[src/rtl/hamming_secded_decoder.sv]
// hamming_secded_decoder
//   Registered extended-Hamming SECDED decoder for 2^R-bit codewords.
//   Codeword bit 0 is the overall parity. Bit i (1..2^R-1) is Hamming
//   position i: parity bits sit at power-of-two positions and data bits
//   fill the remaining positions in ascending order.
//   The decoder corrects single errors (when correct_en is set when the
//   word is accepted) and flags double errors. The result is registered
//   one cycle after acceptance. Two saturating counters track the
//   corrected and uncorrectable words.
//
// Ports
//   clk, rst        rising-edge clock, synchronous active-high reset
//   in_code         received codeword (2^R bits)
//   in_valid        in_code valid
//   in_ready        block can take in_code this cycle
//   correct_en      1 = correct single errors, 0 = detect only
//   out_data        decoded data (2^R - R - 1 bits)
//   out_valid       out_* valid
//   out_ready       consumer accepts out_*
//   out_corrected   single error found
//   out_uncorr      double error detected
//   out_syndrome    Hamming syndrome of the word
//   clr_cnt         synchronous clear of both counters (wins over increment)
//   cnt_corrected   saturating count of corrected words
//   cnt_uncorr      saturating count of uncorrectable words
module hamming_secded_decoder #(
  parameter int R     = 3,
  parameter int CNT_W = 8
) (
  input  logic                      clk,
  input  logic                      rst,
  input  logic [(1<<R)-1:0]         in_code,
  input  logic                      in_valid,
  output logic                      in_ready,
  input  logic                      correct_en,
  output logic [(1<<R)-R-2:0]       out_data,
  output logic                      out_valid,
  input  logic                      out_ready,
  output logic                      out_corrected,
  output logic                      out_uncorr,
  output logic [R-1:0]              out_syndrome,
  input  logic                      clr_cnt,
  output logic [CNT_W-1:0]          cnt_corrected,
  output logic [CNT_W-1:0]          cnt_uncorr
);

  localparam int CW_W   = 1 << R;
  localparam int DATA_W = CW_W - R - 1;
  localparam logic [CW_W-1:0] ONE = CW_W'(1);

  // Positions i (1..CW_W-1) whose index has bit k set.
  function automatic logic [CW_W-1:0] syn_mask(input int k);
    logic [CW_W-1:0] m;
    m = '0;
    for (int i = 1; i < CW_W; i++) begin
      if (((i >> k) & 1) == 1) m = m | (ONE << i);
    end
    return m;
  endfunction

  // Codeword position holding data bit j (j-th non-power-of-two index >= 3).
  function automatic int data_pos(input int j);
    int cnt;
    int pos;
    cnt = 0;
    pos = 0;
    for (int i = 3; i < CW_W; i++) begin
      if ((i & (i - 1)) != 0) begin
        if (cnt == j) pos = i;
        cnt++;
      end
    end
    return pos;
  endfunction

  function automatic logic [CNT_W-1:0] sat_inc(input logic [CNT_W-1:0] c);
    return (c == {CNT_W{1'b1}}) ? c : c + 1'b1;
  endfunction

  logic [R-1:0]        syn_p0;
  logic                par_p0;
  logic                corr_p0;
  logic                unc_p0;
  logic [CW_W-1:0]     fix_p0;
  logic [DATA_W-1:0]   dat_p0;
  logic                acc_p0;

  logic                vld_p1;
  logic [DATA_W-1:0]   dat_p1;
  logic [R-1:0]        syn_p1;
  logic                corr_p1;
  logic                unc_p1;
  logic [CNT_W-1:0]    cnt_corr;
  logic [CNT_W-1:0]    cnt_unc;

  // ---- stage p0: combinational decode of the incoming codeword ----
  for (genvar k = 0; k < R; k++) begin : g_syn
    localparam logic [CW_W-1:0] MASK = syn_mask(k);
    assign syn_p0[k] = ^(in_code & MASK);
  end

  assign par_p0  = ^in_code;
  // Odd overall parity means exactly one flipped bit (possibly bit 0 itself);
  // even parity with a nonzero syndrome means two flipped bits.
  assign corr_p0 = par_p0;
  assign unc_p0  = !par_p0 && (syn_p0 != '0);
  // Syndrome 0 with odd parity points at bit 0, which carries no data, so
  // flipping it is harmless and keeps the expression uniform.
  assign fix_p0  = (par_p0 && correct_en) ? (in_code ^ (ONE << syn_p0)) : in_code;

  for (genvar j = 0; j < DATA_W; j++) begin : g_dat
    localparam int POS = data_pos(j);
    assign dat_p0[j] = fix_p0[POS];
  end

  assign in_ready = !vld_p1 || out_ready;
  assign acc_p0   = in_valid && in_ready;

  // ---- stage p1: output register and counters ----
  always_ff @(posedge clk) begin
    if (rst) begin
      vld_p1   <= 1'b0;
      dat_p1   <= '0;
      syn_p1   <= '0;
      corr_p1  <= 1'b0;
      unc_p1   <= 1'b0;
      cnt_corr <= '0;
      cnt_unc  <= '0;
    end else begin
      if (acc_p0) begin
        vld_p1  <= 1'b1;
        dat_p1  <= dat_p0;
        syn_p1  <= syn_p0;
        corr_p1 <= corr_p0;
        unc_p1  <= unc_p0;
      end else if (out_ready) begin
        vld_p1  <= 1'b0;
      end

      if (clr_cnt) begin
        cnt_corr <= '0;
        cnt_unc  <= '0;
      end else if (acc_p0) begin
        if (corr_p0) cnt_corr <= sat_inc(cnt_corr);
        if (unc_p0)  cnt_unc  <= sat_inc(cnt_unc);
      end
    end
  end

  assign out_valid     = vld_p1;
  assign out_data      = dat_p1;
  assign out_syndrome  = syn_p1;
  assign out_corrected = corr_p1;
  assign out_uncorr    = unc_p1;
  assign cnt_corrected = cnt_corr;
  assign cnt_uncorr    = cnt_unc;

endmodule

[config.mk]
export PLATFORM = ihp-sg13g2
export DESIGN_NAME = hamming_secded_decoder
export DESIGN_NICKNAME = d
export VERILOG_FILES = /design/src/rtl/hamming_secded_decoder.sv
export SDC_FILE = /design/constraint.sdc
export NUM_CORES = 1
export LEC_CHECK = 0
export BUFFER_PORTS_ARGS = -buffer_cell sg13g2_buf_2
export CAP_MARGIN = 15
export CELL_PAD_IN_SITES_DETAIL_PLACEMENT = 0
export CELL_PAD_IN_SITES_GLOBAL_PLACEMENT = 2
export CORE_ASPECT_RATIO = 2
export CORE_MARGIN = 25
export CORE_UTILIZATION = 34
export CTS_CLUSTER_DIAMETER = 100
export DETAILED_ROUTE_END_ITERATION = 8
export PLACE_DENSITY = 0.76
export SLEW_MARGIN = 20
export SYNTH_ARGS = -nofsm -noshare
export SYNTH_HDL_FRONTEND = slang
export SYNTH_SLANG_ARGS = --single-unit
[constraint.sdc]
create_clock -name clk -period 1.25 [get_ports clk]
set_input_delay 0.0625 -clock clk [delete_from_list [all_inputs] [get_ports clk]]
set_output_delay 0.0625 -clock clk [all_outputs]
set_load 0.01 [all_outputs]
After elaboration in Yosys (flattened, before gate mapping)
Index checks and enable logic that the tools add are counted. W data, S select, Z words.

Input port bits: 14. Register bits after elaboration: 26. Word-level logic and storage cells: 33. Output and inout bits: 27.

Mux-type cells: 3. Add/subtract/negate cells: 2. Bitwise logic cells: 3. Eq/ne operators: 2. Shifts and indexed selects: 1. Reductions and logical operators: 15.

Operators by type and width (count): $reduce_xor A8 Y1 (4); $add A8 B1 Y8 const B (2); $eq A8 B8 Y1 const B (2); $mux W8 (1); $shl A1 B3 Y8 const A (1); $xor A8 B8 Y8 (1); $reduce_and A3 Y1 (2); $logic_and A1 B1 Y1 (3); $reduce_bool A3 Y1 (1); $logic_not A1 Y1 (2); $mux W1 (2); $not A1 Y1 (2); $reduce_bool A2 Y1 (1); $reduce_or A2 Y1 (1); $logic_or A1 B1 Y1 (1).

Longest topological paths before layout
Gate-level depths: netlist of the first run.

Depth in word-level cells: 4. Depth in mapped cells: 7. Mapped depth without buffers: 6.

Worst setup path before layout of the first run
No wires, ideal clock.

Kind: register to register. Start: reg cnt_unc[0] (netlist: cnt_uncorr[0]). End: reg cnt_unc[3] (netlist: cnt_uncorr[3]). Setup time: 0.122 ns. Arrival: 1.060 ns. Slack: 0.068 ns. Clock period less this slack: 1.182 ns. Buffers on the path: 1. Cell stages (with the launch flop): 8. Data required time: 1.128 ns. Path through: dfrbpq_1 > and4_2 > and3_1 > nand3_1 > and2_1 > buf_2 > nand4_1 > mux2_1.

Longest elaborated chain between the ends: 3. Elaborated cells between the ends (all ways): 4. Classes of those cells: add/sub: 1; eq/ne: 1; bitwise: 1; reduce/logical: 1.

RTL lines: start, declared (line 94) `logic [CNT_W-1:0] cnt_unc;`; start signal, assigned (line 145) `if (unc_p0) cnt_unc <= sat_inc(cnt_unc);`; parallel branches: the longest is 3 deep, another holds $add A8 B1 Y8.

Several ways; the timed one is not identified. A chain may end at the register's enable or synchronous reset.

Worst setup path after layout of the first run
Start: reg cnt_unc[0] (netlist: cnt_uncorr[0]). End: reg cnt_unc[0] (netlist: cnt_uncorr[0]).

Same word-level chain as after synthesis.

==> results of run 1 <==
cells in the mapped netlist, types with 2 or more instances:
master / number
nand2_1: 9
inv_1: 7
nand3_1: 12
nand4_1: 4
and2_1: 10
a21oi_1: 11
o21ai_1: 5
and3_1: 2
dfrbpq_1: 26
nor2_1: 21
a221oi_1: 2
xnor2_1: 20
nor3_1: 11
xor2_1: 5
buf_1: 5
and4_1: 4
mux2_1: 4
nand2b_1: 4
what timing repair did:
| action | 4_1_cts | 5_1_grt |
|---|---|---|
| endpoints found under the setup margin | 0 | 4 |
| setup buffers | 0 | 1 |
| resized for setup | 0 | 2 |
| endpoints found under the hold margin | 0 | 0 |
worst max-delay path: cells and delay by family (launching register included):
kind	cells	cell delay (ns)
AO/OA/AOI/OAI	1	0.07
flip-flops	1	0.19
buffers and inverters	1	0.09
AND/OR/NAND/NOR	5	0.72
power groups by stage:
stage	sequential (W)	clock (W)	combinational, W
3_3_place_gp	0.00119	0	0.000310
4_1_cts	0.00118	0.000346	0.000316
6_report	0.00118	0.000329	0.000313
3_5_place_dp	0.00119	0	0.000315
5_1_grt	0.00118	0.000377	0.000353
2_1_floorplan	0.00120	0	0.000185
cell type report:
type	instances	area (um2)	area share [%]
multi-input cells	129	1350	38.9
flip-flops and latches	26	1270	36.7
repair buffers	62	541	15.6
tie cells	26	189	5.43
clock buffers	5	72.6	2.09
inverters	7	38.1	1.10
clock inverters	2	10.9	0.313
flip-flops by register name, summed over array words and instances (netlist names):
register / count
out_uncorr: 1
out_syndrome: 3
out_corrected: 1
out_data: 4
cnt_corrected: 8
cnt_uncorr: 8
out_valid: 1
stage by stage:
step                      hold slack, ns  instance area [um2]
after floorplan                    0.115                 2920
after global placement             0.246                 3380
after detailed placement           0.252                 3380
after CTS                         0.0437                 3470
after global routing              0.0379                 3470
final                             0.0512                 3470
worst paths after layout:
check        slack [ns]                       start                          to  cells after the start
max                0.07  cnt_uncorr[0]$_SDFFE_PP0P_  cnt_uncorr[0]$_SDFFE_PP0P_                      7
min                0.05                         rst      out_valid$_SDFFE_PP0P_                      2
max reg2reg        0.07  cnt_uncorr[0]$_SDFFE_PP0P_  cnt_uncorr[0]$_SDFFE_PP0P_                      7
min reg2reg        0.31     out_uncorr$_SDFFE_PP0P_     out_uncorr$_SDFFE_PP0P_                      2
logic make-up after synthesis:
kind of cell,synth area share (%)
other cells,0.265
mux,2.65
buf+inv,3.91
xor+xnor,13.3
simple gates,26.5
flops,46.6
compound gates,6.83
layout by cell type (no fill, tap or decap), types with 9 or more instances in the layout:
cell type / instances
nand3_1: 12
buf_2: 41
buf_1: 20
nor3_1: 11
and2_1: 9
inv_1: 9
a21oi_1: 11
nor2_1: 21
nand2_1: 9
tiehi: 26
xnor2_1: 20
dfrbpq_1: 26
per-layer routing:
metal | GRT usage [%] | vias up | part of all wire [%]
Metal3 | 5.82 | 7 | 40
Metal5 | 0 | - | 0
Metal4 | 0 | 0 | 0.44
Metal1 | - | 744 | -
Metal2 | 11.3 | 559 | 59
==> results.ini, run 1 <==
[place]
hpwl_um = 4730
portBuffers = 40
place_congestion = 0.518
place_inst = 249
dpl_worst_slack_ns = 0.00244

[clocking]
clock_path_buffers = 2
cts_buffers = 5
cts_tree = built
clock_latency_ns = 0.20
htree_levels = 2
cts_root_buffer = buf_4
clkTransAtPathRegs_ns = 0.05
cts.sinks = 26
hold_buffers = 0

[routing]
first_pass_iters = 4
wl_um = 5680
vias = 1310
drc = 0
antenna_left = 0
drt-wirelength-per-cell_um = 22.1
metal4WireLength_um = 25
vias_per_cell = 5.10
drt_iter0_markers = 46
wl_metal3_um = 2280
wl_metal2_um = 3370

[power_and_ir_drop]
p_per_area_nw_per_um2 = 523
fin_total_pwr_w = 0.00182
power_frac_seq_pct = 64.7
leakagePower_nw = 283
switching_share_pct = 20.0
p_comb_share_pct = 17.2
power_frac_clock_pct = 18.1
ir_drop_uv = 4430
p_sw_w = 0.000363
internal-power_w = 0.00145

[synthesis]
ys_seq_elements = 26
yosys.area.top_type = dfrbpq_1
synth-main-ff-cell = dfrbpq_1
synth_top_area_share_pct = 46.6
ys_top_cells_by_area = dfrbpq_1 47%, xnor2_1 11%, nor2_1 5.6%, nand3_1 4.0%, a21oi_1 3.6%
yosys_warnings = 1
synth_cell_types = 26
synthCells = 170
synth.avg_cell_area_um2 = 16.1
ys_seq_area_share_pct = 46.6
netlist_area_um2 = 2740

[layout]
antennaDiodeCount = 0
final_util_pct = 44.3
fin_cells = 257
nets = 271
final.fill_count = 512
syn_to_final_growth_pct = 27.0
drive_above_1_share_pct = 19.8

[die]
die_h_um = 177
coreArea_um2 = 7840
die_w_um = 113
tap_cells = 0
placementRows = 33
start_util_pct = 34.9
pin_count = 41
dieArea_um2 = 20100

[timing]
post-route-period-util_pct = 94.2
setup_slack_ns = 0.0720
fin_tns_setup_ns = 0
slew_headroom_pct = 89.3
worst_pin_slew_ns = 0.269
finalSetupViolCount = 0
max_freq_ghz = 0.849
finalClockSkew_ns = 0.00567
period_minus_slack_ns = 1.18
slew_violations = 0
timing.final.hold_violations = 0
drv_fanout = 0

[global_route]
grt_pass1_vias = 1371
grt_use_total_pct = 4.12
grt_overflow = 0
grt_start_max_net_pins = 9
antenna_found_initial = 0
grt_pass1_wl_um = 8880

[critical_path]
worstPathArrival_ns = 1.26
critical_path.max_fanout = 5
critPathKind = flop to flop
worstPathRequired_ns = 1.33
crit_path_end_kind = flop
slowest_stage = and4_2
start_kind = flop
crit_chain = and4_2, and3_2, nand3_1, and2_2, buf_1, a21oi_1, nand2b_1
cpPeakStageDelay_ns = 0.20

[run_status]
outcome = completed

[min_path]
holdCritPathClass = input pin to flop

[flow_run]
cap_violations = 0

Power figures use the tool's default switching activity.
==> run 2: changes to the inputs <==
--- a/config.mk
+++ b/config.mk
@@ -11,10 +11,11 @@
 export CELL_PAD_IN_SITES_GLOBAL_PLACEMENT = 2
 export CORE_ASPECT_RATIO = 2
 export CORE_MARGIN = 25
-export CORE_UTILIZATION = 34
+export CORE_UTILIZATION = 31
 export CTS_CLUSTER_DIAMETER = 100
 export DETAILED_ROUTE_END_ITERATION = 8
-export PLACE_DENSITY = 0.76
+export HOLD_SLACK_MARGIN = 0.02
+export PLACE_DENSITY = 0.73
 export SLEW_MARGIN = 20
 export SYNTH_ARGS = -nofsm -noshare
 export SYNTH_HDL_FRONTEND = slang
==> constraint.sdc (replaced) <==
create_clock -name clk -period 1.05 [get_ports clk]
set_input_delay 0.0525 -clock clk [delete_from_list [all_inputs] [get_ports clk]]
set_output_delay 0.0525 -clock clk [all_outputs]
set_load 0.01 [all_outputs]
==> results.ini, run 2 (same netlist as run 1, synthesis figures left out) <==
[run_status]
outcome = complete, but fails checks
violations = setup timing

[critical_path]
timing.rr.start = cnt_uncorr[3]$_SDFFE_PP0P_
worstPathArrival_ns = 1.16  ; -0.10 ns
reg2regPathDepth = 6  ; -1
slowest_stage = dfrbpq_2
crit_path_frequent_cell = nand3_1
critical_path.max_fanout = 5  ; unchanged
cpPeakStageDelay_ns = 0.20  ; about the same
reg2reg_to = cnt_uncorr[2]$_SDFFE_PP0P_
start_kind = flop
worstPathRequired_ns = 1.14  ; -0.19 ns
crit_chain = and4_2, and3_1, nand3_1, and2_2, nand3_1, mux2_1
critPathKind = flop to flop
reg2reg_slack_ns = -0.02  ; -0.09 ns
crit_path_end_kind = flop

[clocking]
cts_buffers = 5  ; unchanged
clock_latency_ns = 0.20  ; about the same
htree_levels = 2  ; unchanged
cts.sinks = 26  ; unchanged
cts_root_buffer = buf_4
clkTransAtPathRegs_ns = 0.05  ; about the same
cts_tree = built
hold_buffers = 0  ; unchanged
clock_path_buffers = 2  ; unchanged

[flow_run]
cap_violations = 0  ; unchanged

[layout]
nets = 296  ; +9.2%
antennaDiodeCount = 0  ; unchanged
drive_above_1_share_pct = 24.0  ; +4.2 points
seq_area_um2 = 1280  ; +0.57%
syn_to_final_growth_pct = 39.2
mostFrequentLayoutCells = 45 x buf_2, 36 x buf_1, 26 x tiehi
multi_input_area_um2 = 1370  ; +1.5%
final_util_pct = 45.1  ; +0.76 points
final.fill_count = 580  ; +13%
final_common_cell = buf_2

[timing]
timing.final.hold_violations = 0  ; unchanged
setup_slack_ns = -0.0209  ; -0.0929 ns
worst_pin_slew_ns = 0.251  ; -0.0180 ns
max_freq_ghz = 0.934  ; +10%
slew_violations = 0  ; unchanged
slew_headroom_pct = 90.0  ; +0.72 points
finalSetupViolCount = 5  ; +5
drv_fanout = 0  ; unchanged
finalClockSkew_ns = 0.00584  ; +0.000169 ns
post-route-period-util_pct = 102  ; +7.8 points
period_minus_slack_ns = 1.07  ; -0.107 ns
rsz0062_at_grt = yes

[power_and_ir_drop]
p_per_area_nw_per_um2 = 591  ; +13%
leakagePower_nw = 297  ; +4.8%
ir_drop_uv = 3640  ; -18%

[min_path]
holdCritPathClass = input pin to flop
hold_path_depth = 3  ; +1
min_to = out_valid$_SDFFE_PP0P_
hold_path_startpoint = in_valid

[routing]
drt_iter0_markers = 66  ; +43%
first_pass_iters = 4  ; unchanged
vias_per_cell = 4.78  ; -6.1%
antenna_left = 0  ; unchanged
drt-wirelength-per-cell_um = 22.3  ; +0.80%
drc = 0  ; unchanged
wl_metal2_um = 4060  ; +20%
wl_metal3_um = 2230  ; -2.5%
vias = 1354  ; +3.4%
wl_um = 6310  ; +11%
metal4WireLength_um = 18  ; -28%

[place]
place_congestion = 0.503  ; -2.9%
hpwl_um = 5230  ; +11%
dpl_worst_slack_ns = -0.163  ; -0.165 ns
portBuffers = 40  ; unchanged

[die]
die_h_um = 183  ; +3.4%
tap_cells = 0  ; unchanged
pin_count = 41  ; unchanged
dieArea_um2 = 21300  ; +6.1%
placementRows = 34  ; +3.0%
coreArea_um2 = 8450  ; +7.7%
start_util_pct = 32.4  ; -2.5 points
die_w_um = 116  ; +2.6%

[global_route]
grt_start_max_net_pins = 9  ; unchanged
antenna_found_initial = 0  ; unchanged
grt_use_total_pct = 4.17  ; +0.047 points
grt_overflow = 0  ; unchanged
grt_pass1_wl_um = 9720  ; +9.4%
grt_pass1_vias = 1439  ; +5.0%

-- run 2: worst max-delay path: cells and delay by family (launching register included) --
| family | cells | cell delay (ns) |
|---|---|---|
| multiplexers | 1 | 0.16 |
| AND/OR/NAND/NOR | 5 | 0.61 |
| flip-flops | 1 | 0.20 |
-- run 2: per-stage QoR --
step	setup TNS, ns	power (W)	instances	instance area (um2)	hold WS, ns
after detailed placement	-2.21	0.00182	271	3580	0.244
after floorplan	-0.247	0.00165	195	2920	0.105
after CTS	-0.149	0.00224	279	3670	0.0342
final	-0.0907	0.00225	283	3810	0.0394
after global placement	-1.58	0.00182	271	3580	0.243
after global routing	-0.521	0.00236	283	3810	0.0563
-- run 2: routing by layer --
| layer | part of all wire, % | vias to the layer above | global-route usage [%] |
|---|---|---|---|
| Metal5 | 0 | - | 0 |
| Metal4 | 0.29 | 0 | 0 |
| Metal2 | 64 | 551 | 12.1 |
| Metal1 | - | 797 | - |
| Metal3 | 35 | 6 | 5.43 |
-- run 2: report_power, final --
part           switching, W  internal [W]
combinational      0.000227      0.000202
sequential        0.0000136       0.00139
clock              0.000226      0.000193
-- run 2: how the worst max path moves through the flow --
stage | from | end | cells past startpoint
after floorplan | cnt_uncorr[2]$_SDFFE_PP0P_ | cnt_uncorr[3]$_SDFFE_PP0P_ | 7
after CTS | cnt_uncorr[1]$_SDFFE_PP0P_ | cnt_uncorr[0]$_SDFFE_PP0P_ | 7
final | cnt_uncorr[3]$_SDFFE_PP0P_ | cnt_uncorr[2]$_SDFFE_PP0P_ | 6
after global placement | in_code[7] | cnt_corrected[6]$_SDFFE_PP0P_ | 8
after detailed placement | in_code[5] | cnt_uncorr[3]$_SDFFE_PP0P_ | 9
after global routing | cnt_uncorr[1]$_SDFFE_PP0P_ | cnt_uncorr[4]$_SDFFE_PP0P_ | 6
-- run 2: what timing repair did --
action | CTS | global route
setup buffers | 0 | 4
cloned | 0 | 0
pin swaps | 5 | 12
resized for setup | 1 | 12
setup endpoints to repair | 6 | 16
-- run 2: cell type report --
type / count / share of cell area (%)
Clock inverter: 2 / 0.286
Tie cell: 26 / 4.95
Clock buffer: 6 / 2.10
Multi-Input combinational cell: 129 / 36.0
Sequential cell: 26 / 33.6
Timing Repair Buffer: 87 / 22.1
Inverter: 7 / 1.00
==> run 3: changes to the inputs <==
--- a/config.mk
+++ b/config.mk
@@ -5,17 +5,19 @@
 export SDC_FILE = /design/constraint.sdc
 export NUM_CORES = 1
 export LEC_CHECK = 0
+export ABC_AREA = 1
 export BUFFER_PORTS_ARGS = -buffer_cell sg13g2_buf_2
 export CAP_MARGIN = 15
 export CELL_PAD_IN_SITES_DETAIL_PLACEMENT = 0
 export CELL_PAD_IN_SITES_GLOBAL_PLACEMENT = 2
 export CORE_ASPECT_RATIO = 2
 export CORE_MARGIN = 25
-export CORE_UTILIZATION = 31
+export CORE_UTILIZATION = 33
 export CTS_CLUSTER_DIAMETER = 100
 export DETAILED_ROUTE_END_ITERATION = 8
 export HOLD_SLACK_MARGIN = 0.02
-export PLACE_DENSITY = 0.73
+export PLACE_DENSITY = 0.76
+export SKIP_CTS_REPAIR_TIMING = 1
 export SLEW_MARGIN = 20
 export SYNTH_ARGS = -nofsm -noshare
 export SYNTH_HDL_FRONTEND = slang
==> constraint.sdc (replaced) <==
create_clock -name clk -period 1.14 [get_ports clk]
set_input_delay 0.057 -clock clk [delete_from_list [all_inputs] [get_ports clk]]
set_output_delay 0.057 -clock clk [all_outputs]
set_load 0.01 [all_outputs]
==> results.ini, run 3 <==
[critical_path]
crit_path_end_kind = flop
worstPathArrival_ns = 1.19  ; +0.03 ns
critical_path.max_fanout = 7  ; +2
reg2reg_slack_ns = 0.04  ; +0.06 ns
start_kind = flop
critPathKind = flop to flop
worstPathRequired_ns = 1.23  ; +0.09 ns

[layout]
nets = 307  ; +3.7%
final.fill_count = 494  ; -15%
design_area_um2 = 3750  ; -1.6%
syn_to_final_growth_pct = 42.9
drive_above_1_share_pct = 32.4  ; +8.4 points
antennaDiodeCount = 0  ; unchanged
mostFrequentLayoutCells = 42 x buf_2, 40 x buf_1, 26 x tiehi
final_common_cell = buf_2
final_util_pct = 49.7  ; +4.6 points

[timing]
post-route-period-util_pct = 96.9  ; -5.1 points
slew_headroom_pct = 90.9  ; +0.94 points
setup_slack_ns = 0.0352  ; +0.0561 ns
timing.final.hold_violations = 0  ; unchanged
period_minus_slack_ns = 1.10  ; +0.0339 ns
rsz0062_at_grt = yes
drv_fanout = 0  ; unchanged
fin_tns_setup_ns = 0  ; +0.0907 ns
finalClockSkew_ns = 0.00345  ; -0.00239 ns
slew_violations = 0  ; unchanged
worst_pin_slew_ns = 0.227  ; -0.0236 ns
max_freq_ghz = 0.905  ; -3.1%
finalSetupViolCount = 0  ; -5

[die]
die_h_um = 176  ; -3.7%
dieArea_um2 = 19900  ; -6.5%
coreArea_um2 = 7550  ; -11%
start_util_pct = 34.8  ; +2.4 points
pin_count = 41  ; unchanged
tap_cells = 0  ; unchanged
die_w_um = 113  ; -2.9%
placementRows = 32  ; -5.9%

[global_route]
grt_pass1_vias = 1438  ; -0.069%
grt_overflow = 0  ; unchanged
grt_start_max_net_pins = 9  ; unchanged
grt_pass1_wl_um = 9250  ; -4.8%
grt_use_total_pct = 4.29  ; +0.12 points
antenna_found_initial = 0  ; unchanged

[routing]
first_pass_iters = 4  ; unchanged
drc = 0  ; unchanged
vias_per_cell = 4.74  ; -0.92%
drt-wirelength-per-cell_um = 20.3  ; -8.9%
drt_iter0_markers = 47  ; -29%
wl_um = 5950  ; -5.7%
antenna_left = 0  ; unchanged
vias = 1389  ; +2.6%

[synthesis]
ys_seq_elements = 26  ; unchanged
yosys_warnings = 1  ; unchanged
synthCells = 177  ; +4.1%
netlist_area_um2 = 2620  ; -4.1%
synth.top_cells.by_count = 38 x nand2_1, 26 x dfrbpq_1, 25 x nor2_1
synth.most_common_cell = nand2_1
synth_top_area_share_pct = 48.5  ; +2.0 points
synth.avg_cell_area_um2 = 14.8  ; -7.9%
yosys.area.top_type = dfrbpq_1
synth_cell_types = 21  ; -19%
ys_top_cells_by_area = dfrbpq_1 49%, nand2_1 11%, xnor2_1 8.9%, a21oi_1 6.9%, nor2_1 6.9%
synth-main-ff-cell = dfrbpq_1
ys_seq_area_share_pct = 48.5  ; +2.0 points

[place]
hpwl_um = 4910  ; -6.2%
dpl_worst_slack_ns = -0.111  ; +0.0521 ns
place_congestion = 0.520  ; +3.5%
placed_cell_area_um2 = 3410  ; -4.8%
portBuffers = 40  ; unchanged

[min_path]
holdCritPathClass = input pin to flop

[run_status]
outcome = completed

[clocking]
clkTransAtPathRegs_ns = 0.05  ; about the same
htree_levels = 2  ; unchanged
cts_tree = built
clock_latency_ns = 0.20  ; about the same
cts_buffers = 5  ; unchanged
cts_root_buffer = buf_4
cts.sinks = 26  ; unchanged
clock_path_buffers = 2  ; unchanged

[power_and_ir_drop]
ir_drop_uv = 9540  ; +160%
p_per_area_nw_per_um2 = 542  ; -8.3%
leakagePower_nw = 247  ; -17%

[flow_run]
cap_violations = 0  ; unchanged

run 3: cell count changes in the layout (fill, tap and decap cells not counted), moves of 7 or more:
cell	delta
nor2_2	+7
nand3_1	-7
nand2_2	+18
nand2_1	+14
a21oi_1	+8
and2_1	-8
run 3: through the flow:
| step | total power [W] | instances | hold WS (ns) |
|---|---|---|---|
| after floorplan | 0.00148 | 202 | 0.110 |
| after global placement | 0.00161 | 275 | 0.212 |
| after detailed placement | 0.00162 | 275 | 0.218 |
| after CTS | 0.00200 | 282 | 0.00501 |
| after global routing | 0.00214 | 293 | 0.114 |
| final | 0.00203 | 293 | 0.108 |
run 3: final cells by class:
cell class                 instances  area (um2)  area share, %
multi-input combinational        134        1360           36.4
clock buffer                       5        72.6           1.94
clock inverter                     2        10.9          0.290
inverter                          14        81.6           2.18
sequential                        26        1280           34.2
tie                               26         189           5.03
timing repair buffer              86         749           20.0
run 3: critical path, stage by stage, from the launching register on:
cell and delay, ns:
dfrbpq_2 0.20, nand2_2 0.06, nor2b_2 0.07, nand2_2 0.06, inv_2 0.04, nand2_2 0.05
nor2b_2 0.05, and2_2 0.13, a21oi_2 0.12, buf_2 0.11, a21oi_2 0.07, nor2_2 0.04
run 3: final timing paths:
path / startpoint / endpoint / cells past startpoint
worst min-delay path: clr_cnt / cnt_corrected[3]$_SDFFE_PP0P_ / 4
worst min register to register: cnt_corrected[3]$_SDFFE_PP0P_ / cnt_corrected[3]$_SDFFE_PP0P_ / 2
worst max register to register: cnt_corrected[1]$_SDFFE_PP0P_ / cnt_corrected[2]$_SDFFE_PP0P_ / 11
worst max-delay path: cnt_corrected[1]$_SDFFE_PP0P_ / cnt_corrected[2]$_SDFFE_PP0P_ / 11
run 3: metal layers:
layer	global-route usage, %	wire, um	part of all wire (%)	vias to the layer above
Metal1	-	-	-	794
Metal2	12.5	3750	63	576
Metal3	5.45	2140	36	17
Metal4	0	49	0.82	2
Metal5	0	0	0	-
run 3: report_power, final:
group	internal [W]	switching [W]
logic	0.000161	0.000205
clock network	0.000168	0.000202
registers	0.00128	0.0000131
total	0.00161	0.000420
run 3: cell families (layout without fill, tap and decap cells):
kind of cell	after synthesis	in the layout	synth area share, %
AND/OR/NAND/NOR	84	84	25.7
AO/OA/AOI/OAI	29	29	10.2
other	1	26	0.277
XOR/XNOR	21	21	11.6
flip-flops	26	26	48.5
buffers and inverters	16	107	3.60
